## src/rtl/gray_seq_gen.sv

```systemverilog
// rtl/gray_seq_gen.sv - registered reflected Gray-code sequence generator with valid/ready output
// Up/down counting with wrap, binary preload and a terminal-count flag registered with each word.
module gray_seq_gen #(
  parameter int WIDTH = 4
) (
  input  logic             clk,
  input  logic             rst_n,
  input  logic             EN,
  input  logic             UP,
  input  logic             LOAD,
  input  logic [WIDTH-1:0] LOAD_VAL,
  input  logic             READY,
  output logic [WIDTH-1:0] GRAY,
  output logic [WIDTH-1:0] BIN,
  output logic             VALID,
  output logic             TC
);

  typedef enum logic [1:0] {
    ST_PRIMED = 2'd0,
    ST_EMPTY  = 2'd1,
    ST_FULL   = 2'd2
  } state_t;

  state_t           state;
  logic [WIDTH-1:0] cnt;
  logic [WIDTH-1:0] next_cnt;
  logic             adv;
  logic             xfer;

  assign adv  = EN & ~LOAD & (~VALID | READY);
  assign xfer = VALID & READY;

  // A primed counter emits its own value first so a preload is never skipped.
  always_comb begin
    next_cnt = cnt;
    if (state != ST_PRIMED) begin
      if (UP) next_cnt = cnt + WIDTH'(1);
      else    next_cnt = cnt - WIDTH'(1);
    end
  end

  always_ff @(posedge clk or negedge rst_n) begin
    if (!rst_n) begin
      state <= ST_PRIMED;
      cnt   <= '0;
      GRAY  <= '0;
      BIN   <= '0;
      VALID <= 1'b0;
      TC    <= 1'b0;
    end else if (LOAD) begin
      // Load discards any pending word; the output bus keeps its last value.
      state <= ST_PRIMED;
      cnt   <= LOAD_VAL;
      VALID <= 1'b0;
    end else if (adv) begin
      state <= ST_FULL;
      cnt   <= next_cnt;
      BIN   <= next_cnt;
      GRAY  <= next_cnt ^ (next_cnt >> 1);
      TC    <= UP ? (&next_cnt) : ~(|next_cnt);
      VALID <= 1'b1;
    end else if (xfer) begin
      state <= ST_EMPTY;
      VALID <= 1'b0;
    end
  end

endmodule

```

## config.mk

```make
export PLATFORM = ihp-sg13g2
export DESIGN_NAME = gray_seq_gen
export DESIGN_NICKNAME = d
export VERILOG_FILES = /design/src/rtl/gray_seq_gen.sv
export SDC_FILE = /design/constraint.sdc
export NUM_CORES = 1
export LEC_CHECK = 0
export ABC_AREA = 1
export BUFFER_PORTS_ARGS = -buffer_cell sg13g2_buf_2
export CAP_MARGIN = 25
export CORE_AREA = 20 20 83 86
export CTS_BUF_LIST = sg13g2_buf_8
export DETAILED_ROUTE_END_ITERATION = 12
export DIE_AREA = 0 0 103 106
export GPL_TIMING_DRIVEN = 1
export PLACE_DENSITY = 0.62
export SYNTH_ARGS = -nofsm -noshare
export SYNTH_HDL_FRONTEND = slang
export SYNTH_SLANG_ARGS = --single-unit
```

## constraint.sdc

```tcl
create_clock -name clk -period 1.3 [get_ports clk]
set_input_delay 0.325 -clock clk [delete_from_list [all_inputs] [get_ports clk]]
set_output_delay 0.325 -clock clk [all_outputs]
set_load 0.1 [all_outputs]
```

Word-level counts from Yosys, hierarchy flattened
Cells that the tools add are included.
- flip-flop bits (word level): 16
- bits of input ports: 10
- output and inout port bits: 10
- word-level logic and storage cells: 33
- add/sub/neg operators: 2
- muxes and demuxes: 11
- bitwise logic cells: 8
- reductions and logical operators: 6
- operators with widths (operator ; number):
    $mux 4 ; 4
    $mux 2 ; 3
    $add 4x1->4 const B ; 1
    $mux 1 ; 4
    $reduce_and 4->1 ; 1
    $reduce_bool 2->1 ; 2
    $reduce_or 4->1 ; 1
    $sub 4x1->4 const B ; 1
    $xor 4x3->4 ; 1
    $and 1x1->1 ; 3
    $not 1->1 ; 3
    $reduce_bool 3->1 ; 1
    $reduce_and 2->1 ; 1
    $or 1x1->1 ; 1

Longest topological paths before layout
Gate-level depths: netlist of run 1.
- depth after elaboration: 6
- depth in mapped cells: 13
- mapped depth without buffers: 13

Worst setup path after synthesis of run 1
No wires, ideal clock.
- path kind: flip-flop to flip-flop
- from: register VALID
- to: register GRAY[2]
- library setup time: 124 ps
- arrival time: 1207 ps
- data required time: 1176 ps
- slack: -31 ps
- stages on the path, launching flop included: 11
- path buffers: 0
- clock period less this slack: 1331 ps
- cell sequence: dfrbpq_1 > nor2_2 > inv_4 > nand2_2 > nor2_2 > nand2_1 > nand2_2 > nand2_2 > nor2b_2 > or2_1 > a21oi_2
- longest elaborated chain between the ends: 4
- ends and longest elaborated chain (item ; RTL line ; RTL):
    start: declaration ; 15 ; output logic VALID,
    start signal: assignment ; 49 ; VALID <= 1'b0;
    start signal: assignment ; 55 ; VALID <= 1'b0;
    start signal: assignment ; 62 ; VALID <= 1'b1;
    $not 1->1 ; 31 ; assign adv = EN & ~LOAD & (~VALID | READY);
    $or 1x1->1 ; 31 ;
    $and 1x1->1 ; 31 ;
    $reduce_and 2->1 (no source line) ; n/a ;
    end signal: assignment ; 60 ; GRAY <= next_cnt ^ (next_cnt >> 1);
    end: declaration ; 13 ; output logic [WIDTH-1:0] GRAY,
Every way passes these cells.
A chain may end at the register's enable or synchronous reset.

Worst setup path after layout of run 1
- from: input port UP
- to: register TC
- longest elaborated chain between the ends: 5
- elaborated cells on any way between the ends: 6
- classes of those cells: 3 x mux; 1 x bitwise; 2 x reduce/logical
- ends and longest elaborated chain (item ; RTL line ; RTL):
    start: declaration ; 9 ; input logic UP,
    $mux 4 ; 38 ; if (UP) next_cnt = cnt + WIDTH'(1);
    $mux 4 ; 37 ; if (state != ST_PRIMED) begin
    $reduce_or 4->1 ; 61 ; TC <= UP ? (&next_cnt) : ~(|next_cnt);
    $not 1->1 ; 61 ;
    $mux 1 * ; 61 ;
    end signal: assignment ; 61 ;
    end: declaration ; 16 ; output logic TC
Mark *: on every way between the ends. The rest lies on a longest branch, timed or not.

==> results of run 1 <==
## worst min-delay path, cell delays in order (launching register included)
cell and delay [ns]:
sg13g2_dfrbpq_1 0.18, sg13g2_a21oi_1 0.05, sg13g2_nor2b_1 0.03
## sequential cells by signal (all words and copies together) (netlist names)
register and flops:
cnt 4, TC 1, BIN 3, GRAY 4, VALID 1, state 1
## logic make-up after synthesis
kind of cell | Yosys count
AOI/OAI and AO/OA | 14
xor gates and xnor gates | 3
buffers and inverters | 15
DFF | 14
and+or+nand+nor | 65
## power breakdown
part	internal [mW]	total, mW	switching [mW]
clock network	0.173	0.266	0.0936
registers	0.672	0.703	0.0309
logic	0.112	0.448	0.336
total	0.957	1.42	0.460
## synth_stat cells (3+ instances only)
cell / count / area share (%)
sg13g2_nor2_2: 4 / 2.8
sg13g2_nand2_2: 10 / 7.0
sg13g2_nand2b_1: 3 / 1.8
sg13g2_inv_1: 9 / 3.2
sg13g2_dfrbpq_1: 14 / 44
sg13g2_o21ai_1: 6 / 3.5
sg13g2_a21oi_1: 4 / 2.3
sg13g2_nand2_1: 30 / 14
sg13g2_nand3_1: 8 / 4.7
sg13g2_nor2_1: 6 / 2.8
## metal layers
metal | up-vias | track usage [%] | routed length [µm]
Metal1 | 408 | - | -
Metal5 | - | 0 | 0
Metal3 | 2 | 5.66 | 1150
Metal2 | 320 | 9.75 | 1460
Metal4 | 0 | 0 | 2
## area by class of cell
class | count | area share (%)
multi-input cells | 82 | 41.4
clock buffers | 3 | 3.94
flip-flops and latches | 14 | 38.3
inverters | 13 | 4.75
clock inverters | 1 | 0.303
repair buffers | 23 | 11.3
## path summary, 6_finish.rpt
| check | start | end | cells after the start |
|---|---|---|---|
| setup reg to reg | cnt[1] | TC | 12 |
| min in group asynchronous | rst_n | TC | 1 |
| setup / recovery | UP | TC | 11 |
| hold reg to reg | state[0] | state[0] | 2 |
| max in group asynchronous | rst_n | cnt[1] | 2 |
| hold / removal | state[0] | state[0] | 2 |
==> impl_metrics.tcl, run 1 <==
set metrics [dict create \
    run_status "finished, final reports clean" \
    worst_slew_pin_slew_ns 0.218 \
    final_common_cell "sg13g2_nand2_1" \
    gp_congestion 0.510 \
    number_of_antenna_violations_at_the_first_check_in_global_routing 0 \
    final_antenna_net_count 0 \
    viasPerCell 5.37 \
    worst_ir_drop_vdd_mv 11.0 \
    drt-pass1-iter-count 4 \
    cp.arrival_ns 1.12 \
    synth-compound-area-share_pct 9.27 \
    synth-seq-area-share_pct 44.4 \
    cp.buffers_inverters 1 \
    synth_comb_area_leader "simple AND/OR/NAND/NOR gates" \
    placementRows 16 \
    track_usage_pct 3.70 \
    setup_repair_after_global_routing_missed_its_margin "no" \
    die-area_um2 10900 \
    timing.final.hold_violations 0 \
    core_area_um2 3770 \
    drive_above_1_share_pct 33.1 \
    cp_data_required_time_ns 1.31 \
    syn-num-nets 121 \
    cts_repair_resize_count 0 \
    finalSetupViolCount 0 \
    synthSimpleGateAreaFrac_pct 36.0 \
    drv_slew 0 \
    startpoint_type "primary input" \
    count_of_hold_buffers_inserted_by_post_cts_repair 0 \
    synthesis.area_um2 1550 \
    area.sequential_um2 688 \
    tritoncts "done" \
    total_power_mw 1.42 \
    timing.critical_path.slowest_cell_delay_ns 0.19 \
    maxCapViolCount 0 \
    synth_ff_type "sg13g2_dfrbpq_1" \
    worst_slew_margin_relative_to_its_limit_pct 91.3 \
    grt_first_pass_wirelength_um 4560 \
    cts_root_buffer "sg13g2_buf_8" \
    most-common-layout-cells "sg13g2_nand2_1 (30), sg13g2_buf_2 (20), sg13g2_dfrbpq_1 (13)" \
    synth-xor-area-share_pct 2.82 \
    antenna_cells 0 \
    layout.cell_area.non_filler_um2 1800 \
    hold_path_class "reg -> reg" \
    path_common_cell "sg13g2_nand2_2" \
    synth.mux.area_fraction_pct 0 \
    drc 0 \
    initialDrtViolationCount 15 \
    crit_chain "buf_2, xor2_1, nor2_2, nand2_1, nand2_2, nand2_2, nor2b_2, nand2_2, nand2_2, nand2_2, nand2_2" \
    path_clk_slew_ns 0.03 \
    synth_warnings 1 \
    synth.distinct_cells 23 \
    number_of_sinks_on_the_clock_net 14 \
    initial_utilization_pct 41.0 \
    critical_path.slowest_cell "sg13g2_xor2_1" \
    preCtsSetupSlack_ns 0.0512 \
    finClkSkew_ns 0.00160 \
    post-route-period-util_pct 84.9 \
    tapCellCount 0 \
    ctsHtreeMaxLevel 1 \
    placement.io_buffers 19 \
    io_pins 20 \
    place_inst 132 \
    number_of_max_fanout_violations_in_the_final_report 0 \
    worstSetupEndpointType "flop" \
    critPathTopFamily "simple AND/OR/NAND/NOR gates" \
    die_width_um 103 \
    layout-area-overhead-vs-synth_pct 16.2 \
    power_density_normalized_to_cell_area_nw_per_um2 789 \
    clock_latency_ns 0.13 \
    die_h_um 106 \
    ffs_latches_synth 14 \
    synthCells 111 \
    cts_buffers 3 \
    place_hpwl_um 2200 \
    finish.utilization_pct 47.6 \
    dr_total_vias 730 \
    worstPathMaxFanout 4 \
    post_drt_wl_per_cell_um 19.2 \
    post_cts_setup_buffer_count 0 \
    filler_cell_count 232 \
    area_of_the_multi_input_gates_um2 744 \
    via_count_of_the_first_global_routing_pass 792 \
    grt_max_degree 9 \
    finish.net_count 147 \
    kind_of_critical_path "in -> reg" \
    mean_instance_size_in_the_synthesized_netlist_um2 13.9 \
    layout.cells.non_filler 136 \
    finalWorstPathRequiredPeriod_ns 1.10 \
    reg2reg_setup_slack_ns 0.24 \
    routed_wirelength_um 2620 \
    fin_setup_tns_ns 0 \
    hold_ws_ns 0.291 \
    gr-total-overflow 0 \
    area_of_placed_instances_um2 1720 \
    fmax_mhz 906 \
    clock_tree.buffer_depth 2 \
    p_leak_nw 132 \
    layout_setup_ws_ns 0.197 \
]
No activity file was read; power rests on OpenSTA's default activity.
==> run 2: changes to the inputs <==
- ABC_AREA: 1 -> 0
- PLACE_DENSITY: 0.62 -> 0.58
- clock period: 1.3 -> 1.1 ns (I/O delays scaled with it)
==> impl_metrics.tcl, run 2 <==
set metrics [dict create \
    run_status "finished, final reports clean" \
    routed_wirelength_um 2260 \
    cts_root_buffer "sg13g2_buf_8" \
    core_area_um2 3770 \
    post-route-period-util_pct 91.4 \
    fmax_mhz 995 \
    grt_first_pass_wirelength_um 3820 \
    io_pins 20 \
    clkPwrFrac_pct 19.5 \
    tapCellCount 0 \
    gp_congestion 0.496 \
    via_count_of_the_first_global_routing_pass 654 \
    synth.distinct_cells 25 \
    synthCells 80 \
    worstSetupEndpointType "flop" \
    cp_data_required_time_ns 1.11 \
    drc 0 \
    finish.utilization_pct 43.8 \
    p_int_mw 1.13 \
    finClkSkew_ns 0.00106 \
    place_inst 102 \
    worst_ir_drop_vdd_mv 3.82 \
    mean_instance_size_in_the_synthesized_netlist_um2 17.6 \
    count_of_hold_buffers_inserted_by_post_cts_repair 0 \
    number_of_antenna_violations_at_the_first_check_in_global_routing 0 \
    final_common_cell "sg13g2_buf_2" \
    kind_of_critical_path "reg -> reg" \
    antenna_cells 0 \
    share_seq_of_total_power_pct 50.6 \
    drive_above_1_share_pct 25.5 \
    worstSetupStartpoint "cnt[0]" \
    rr_startpoint "cnt[0]" \
    layout.cell_area.non_filler_um2 1650 \
    placement.io_buffers 19 \
    fin_setup_tns_ns 0 \
    layout-area-overhead-vs-synth_pct 17.5 \
    most-common-layout-cells "sg13g2_buf_2 (20), sg13g2_dfrbpq_1 (13), sg13g2_nand2_1 (12)" \
    worstPathMaxFanout 7 \
    area.sequential_um2 688 \
    post_cts_setup_buffer_count 0 \
    most_common_cell_in_the_synthesized_netlist "sg13g2_dfrbpq_1" \
    switchingPower_mw 0.528 \
    placementRows 16 \
    cts_repair_resize_count 0 \
    comb_power_share_pct 29.9 \
    worstSetupEndpoint "GRAY[0]" \
    ys_top_cells_by_area "sg13g2_dfrbpq_1 (49%), sg13g2_xnor2_1 (8.3%), sg13g2_o21ai_1 (6.5%)" \
    setup_repair_after_global_routing_missed_its_margin "no" \
    crit-reg2reg-capture "GRAY[0]" \
    drt-pass1-iter-count 4 \
    path_clk_slew_ns 0.03 \
    initial_utilization_pct 37.3 \
    grt_use_metal2_pct 7.17 \
    top_regs "GRAY (4), cnt (4), BIN (3)" \
    worst_slew_pin_slew_ns 0.217 \
    clock_latency_ns 0.13 \
    viasPerCell 5.74 \
    grt_max_degree 9 \
    filler_cell_count 251 \
    worst_slew_margin_relative_to_its_limit_pct 91.3 \
    worst_r2r_path_depth 5 \
    gr-total-overflow 0 \
    finish.net_count 117 \
    final_antenna_net_count 0 \
    track_usage_pct 3.19 \
    power_density_normalized_to_cell_area_nw_per_um2 1000 \
    dr_total_vias 608 \
    number_of_max_fanout_violations_in_the_final_report 0 \
    synth-seq-area-share_pct 48.8 \
    post_drt_wl_per_cell_um 21.3 \
    syn-num-nets 90 \
    tritoncts "done" \
    finalSetupViolCount 0 \
    startpoint_type "flop" \
    reg2reg_setup_slack_ns 0.09 \
    cts_buffers 3 \
    synthesis.area_um2 1410 \
    grt-busiest-layer "Metal2" \
    area_of_the_multi_input_gates_um2 644 \
    drv_slew 0 \
    die_width_um 103 \
    synthDominantAreaCellType "sg13g2_dfrbpq_1" \
    ffs_latches_synth 14 \
    clock_tree.buffer_depth 2 \
    ctsHtreeMaxLevel 1 \
    layout.cells.non_filler 106 \
    grt_util_metal4_pct 0 \
    initialDrtViolationCount 23 \
    hold_ws_ns 0.280 \
    synth_largest_type_area_fraction_pct 48.8 \
    area_of_placed_instances_um2 1580 \
    hold_path_class "reg -> reg" \
    p_leak_nw 136 \
    die-area_um2 10900 \
    finalWorstPathRequiredPeriod_ns 1.01 \
    maxCapViolCount 0 \
    synth_common_cells "sg13g2_dfrbpq_1 (14), sg13g2_nand2_1 (12), sg13g2_o21ai_1 (10)" \
    synth_ff_type "sg13g2_dfrbpq_1" \
    synth_warnings 1 \
    cp.arrival_ns 1.01 \
    timing.final.hold_violations 0 \
    power.share.switching_pct 31.8 \
    number_of_sinks_on_the_clock_net 14 \
    place_hpwl_um 1830 \
    globalRoutemetal3Util_pct 5.76 \
    die_h_um 106 \
]
## run 2: cell count changes after synthesis, moves of 3 or more
cell,change
sg13g2_inv_1,-8
sg13g2_mux2_1,+3
sg13g2_nand2_1,-18
sg13g2_nand2_2,-10
sg13g2_nand3_1,-6
sg13g2_nor2_1,-5
sg13g2_nor2_2,-3
sg13g2_o21ai_1,+4
sg13g2_xnor2_1,+6
sg13g2_xor2_1,+3
## run 2: worst max-delay path: stages (launching register included)
cell and delay, ns:
sg13g2_dfrbpq_1 0.27, sg13g2_xnor2_1 0.14, sg13g2_nand2b_1 0.09, sg13g2_xor2_1 0.17, sg13g2_xor2_1 0.16, sg13g2_o21ai_1 0.06
## run 2: how the worst min path moves through the flow
stage | endpoint | start | cells past startpoint
after floorplan | state[0] | state[0] | 2
after global placement | GRAY[1] | GRAY[1] | 2
after detailed placement | BIN[1] | BIN[1] | 2
after CTS | BIN[2] | BIN[2] | 2
after global routing | GRAY[0] | GRAY[0] | 2
final | GRAY[0] | GRAY[0] | 2
## run 2: logic make-up (layout without fill, tap and decap cells)
| group | Yosys count | in the layout | share of synthesized area [%] |
|---|---|---|---|
| AO/OA/AOI/OAI | 16 | 16 | 11.5 |
| buffers and inverters | 7 | 33 | 5.42 |
| AND/OR/NAND/NOR | 28 | 28 | 18.1 |
| XOR/XNOR | 12 | 12 | 12.4 |
| multiplexers | 3 | 3 | 3.87 |
| flip-flops | 14 | 14 | 48.8 |
## run 2: layout make-up
cell class,instances,share of cell area (%)
clock buffers,3,4.28
inverters,1,0.329
clock inverters,1,0.329
multi-input cells,59,39.0
repair buffers,28,14.5
flip-flops and latches,14,41.6
## run 2: metal layers
layer / wire length [µm] / share of wire, %
Metal2: 1100 / 49
Metal3: 1160 / 51
Metal4: 5 / 0.22
Metal5: 0 / 0
## run 2: power groups by stage
stage	Clock, mW	Combinational (mW)	Sequential, mW
finish	0.324	0.495	0.840
CTS	0.332	0.502	0.842
floorplan	0	0.168	1.08
detailed placement	0	0.501	0.848
global route	0.347	0.523	0.851
global placement	0	0.500	0.846
## run 2: per-stage QoR
stage               total power, mW  setup slack, ns
floorplan                      1.25           0.0622
global placement               1.35          0.00688
detailed placement             1.35         -0.00753
CTS                            1.68           0.0925
global route                   1.72           0.0202
finish                         1.66           0.0946
==> run 3: changes to the inputs <==
- RECOVER_POWER: not set -> 50
- SKIP_LAST_GASP: not set -> 1
==> impl_metrics.tcl, run 3 (synthesized netlist as in run 2, its figures left out) <==
set metrics [dict create \
    path_clk_slew_ns 0.03 \
    worstPathMaxFanout 7 \
    timing.final.hold_violations 0 \
    count_of_hold_buffers_inserted_by_post_cts_repair 0 \
    drt-pass1-iter-count 4 \
    post_cts_setup_buffer_count 0 \
    p_leak_nw 136 \
    gp_congestion 0.496 \
    gr-total-overflow 0 \
    worst_slew_margin_relative_to_its_limit_pct 83.2 \
    hold_ws_ns 0.279 \
    place_inst 102 \
    hold_path_class "reg -> reg" \
    preCtsSetupSlack_ns -0.00753 \
    timing.critical_path.slowest_cell_delay_ns 0.27 \
    ctsHtreeMaxLevel 1 \
    run_status "finished, final reports clean" \
    finClkSkew_ns 0.00107 \
    most-common-layout-cells "sg13g2_buf_2 (14), sg13g2_buf_1 (14), sg13g2_dfrbpq_1 (13)" \
    routed_wirelength_um 2250 \
    maxCapViolCount 0 \
    crit_chain "xnor2_1, nand2b_1, xor2_1, xor2_1, o21ai_1" \
    track_usage_pct 3.19 \
    area_of_placed_instances_um2 1580 \
    die_h_um 106 \
    grt_first_pass_wirelength_um 3820 \
    cts_buffers 3 \
    drv_slew 0 \
    worstSetupEndpointType "flop" \
    dr_total_vias 610 \
    cp.arrival_ns 1.01 \
    power_density_normalized_to_cell_area_nw_per_um2 1010 \
    core_area_um2 3770 \
    setup_repair_after_global_routing_missed_its_margin "no" \
    cp_data_required_time_ns 1.11 \
    finalWorstPathRequiredPeriod_ns 1.01 \
    startpoint_type "flop" \
    worst_slew_pin_slew_ns 0.421 \
    grt_max_degree 9 \
    clock_tree.buffer_depth 2 \
    finalSetupViolCount 0 \
    initialDrtViolationCount 18 \
    layout-area-overhead-vs-synth_pct 16.8 \
    io_pins 20 \
    die_width_um 103 \
    finish.net_count 117 \
    cts_repair_resize_count 0 \
    place_hpwl_um 1830 \
    antenna_cells 0 \
    kind_of_critical_path "reg -> reg" \
    number_of_antenna_violations_at_the_first_check_in_global_routing 0 \
    final_antenna_net_count 0 \
    worst_ir_drop_vdd_mv 3.82 \
    placement.io_buffers 19 \
    fmax_mhz 995 \
    layout.cells.non_filler 106 \
    number_of_sinks_on_the_clock_net 14 \
    tritoncts "done" \
    die-area_um2 10900 \
    clock_latency_ns 0.13 \
    drc 0 \
    drive_above_1_share_pct 19.8 \
    post_drt_wl_per_cell_um 21.2 \
    tapCellCount 0 \
    cts_root_buffer "sg13g2_buf_8" \
    placementRows 16 \
    number_of_max_fanout_violations_in_the_final_report 0 \
    layout.cell_area.non_filler_um2 1640 \
    viasPerCell 5.75 \
    path_common_cell "sg13g2_xor2_1" \
    post-route-period-util_pct 91.4 \
    layout_setup_ws_ns 0.0946 \
    via_count_of_the_first_global_routing_pass 654 \
    top_regs "GRAY (4), cnt (4), BIN (3)" \
    critical_path.slowest_cell "sg13g2_dfrbpq_1" \
    initial_utilization_pct 37.3 \
]
-- run 3: power by group --
group	total (mW)	internal [mW]	switching (mW)
sequential	0.840	0.800	0.0395
clock	0.324	0.204	0.119
combinational	0.487	0.118	0.368
total	1.65	1.12	0.527
-- run 3: path summary, 6_finish.rpt --
check / start / end / slack [ns] / cells past startpoint
max: cnt[0] / GRAY[0] / 0.09 / 5
min: GRAY[0] / GRAY[0] / 0.28 / 2
max reg2reg: cnt[0] / GRAY[0] / 0.09 / 5
min reg2reg: GRAY[0] / GRAY[0] / 0.28 / 2
max in group asynchronous: rst_n / GRAY[3] / 0.35 / 2
min in group asynchronous: rst_n / VALID / 0.47 / 1
-- run 3: through the flow --
stage          power (mW)  util (%)  setup TNS (ns)
2_1_floorplan        1.25         -               0
3_3_place_gp         1.35      41.8               0
3_5_place_dp         1.35      41.8        -0.00753
4_1_cts              1.68      43.8               0
5_1_grt              1.71      43.5               0
6_report             1.65      43.5               0
-- run 3: final cells by class --
class | instances | area [µm²]
Fill cell | 255 | 2130
Sequential cell | 14 | 688
Multi-Input combinational cell | 59 | 644
Timing Repair Buffer | 28 | 229
Clock buffer | 3 | 70.8
Clock inverter | 1 | 5.44
Inverter | 1 | 5.44
-- run 3: worst max-delay path: cells and delay by family, from the launching register on --
kind / cells / cell delay [ns]
xor+xnor: 3 / 0.47
flops: 1 / 0.27
simple gates: 1 / 0.09
compound gates: 1 / 0.06
-- run 3: per-layer routing --
metal	part of all wire, %	up-vias	GRT usage, %	routed length [µm]
Metal1	-	334	-	-
Metal2	49	274	7.17	1090
Metal3	51	2	5.76	1150
Metal4	0.22	0	0	5
Metal5	0	-	0	0
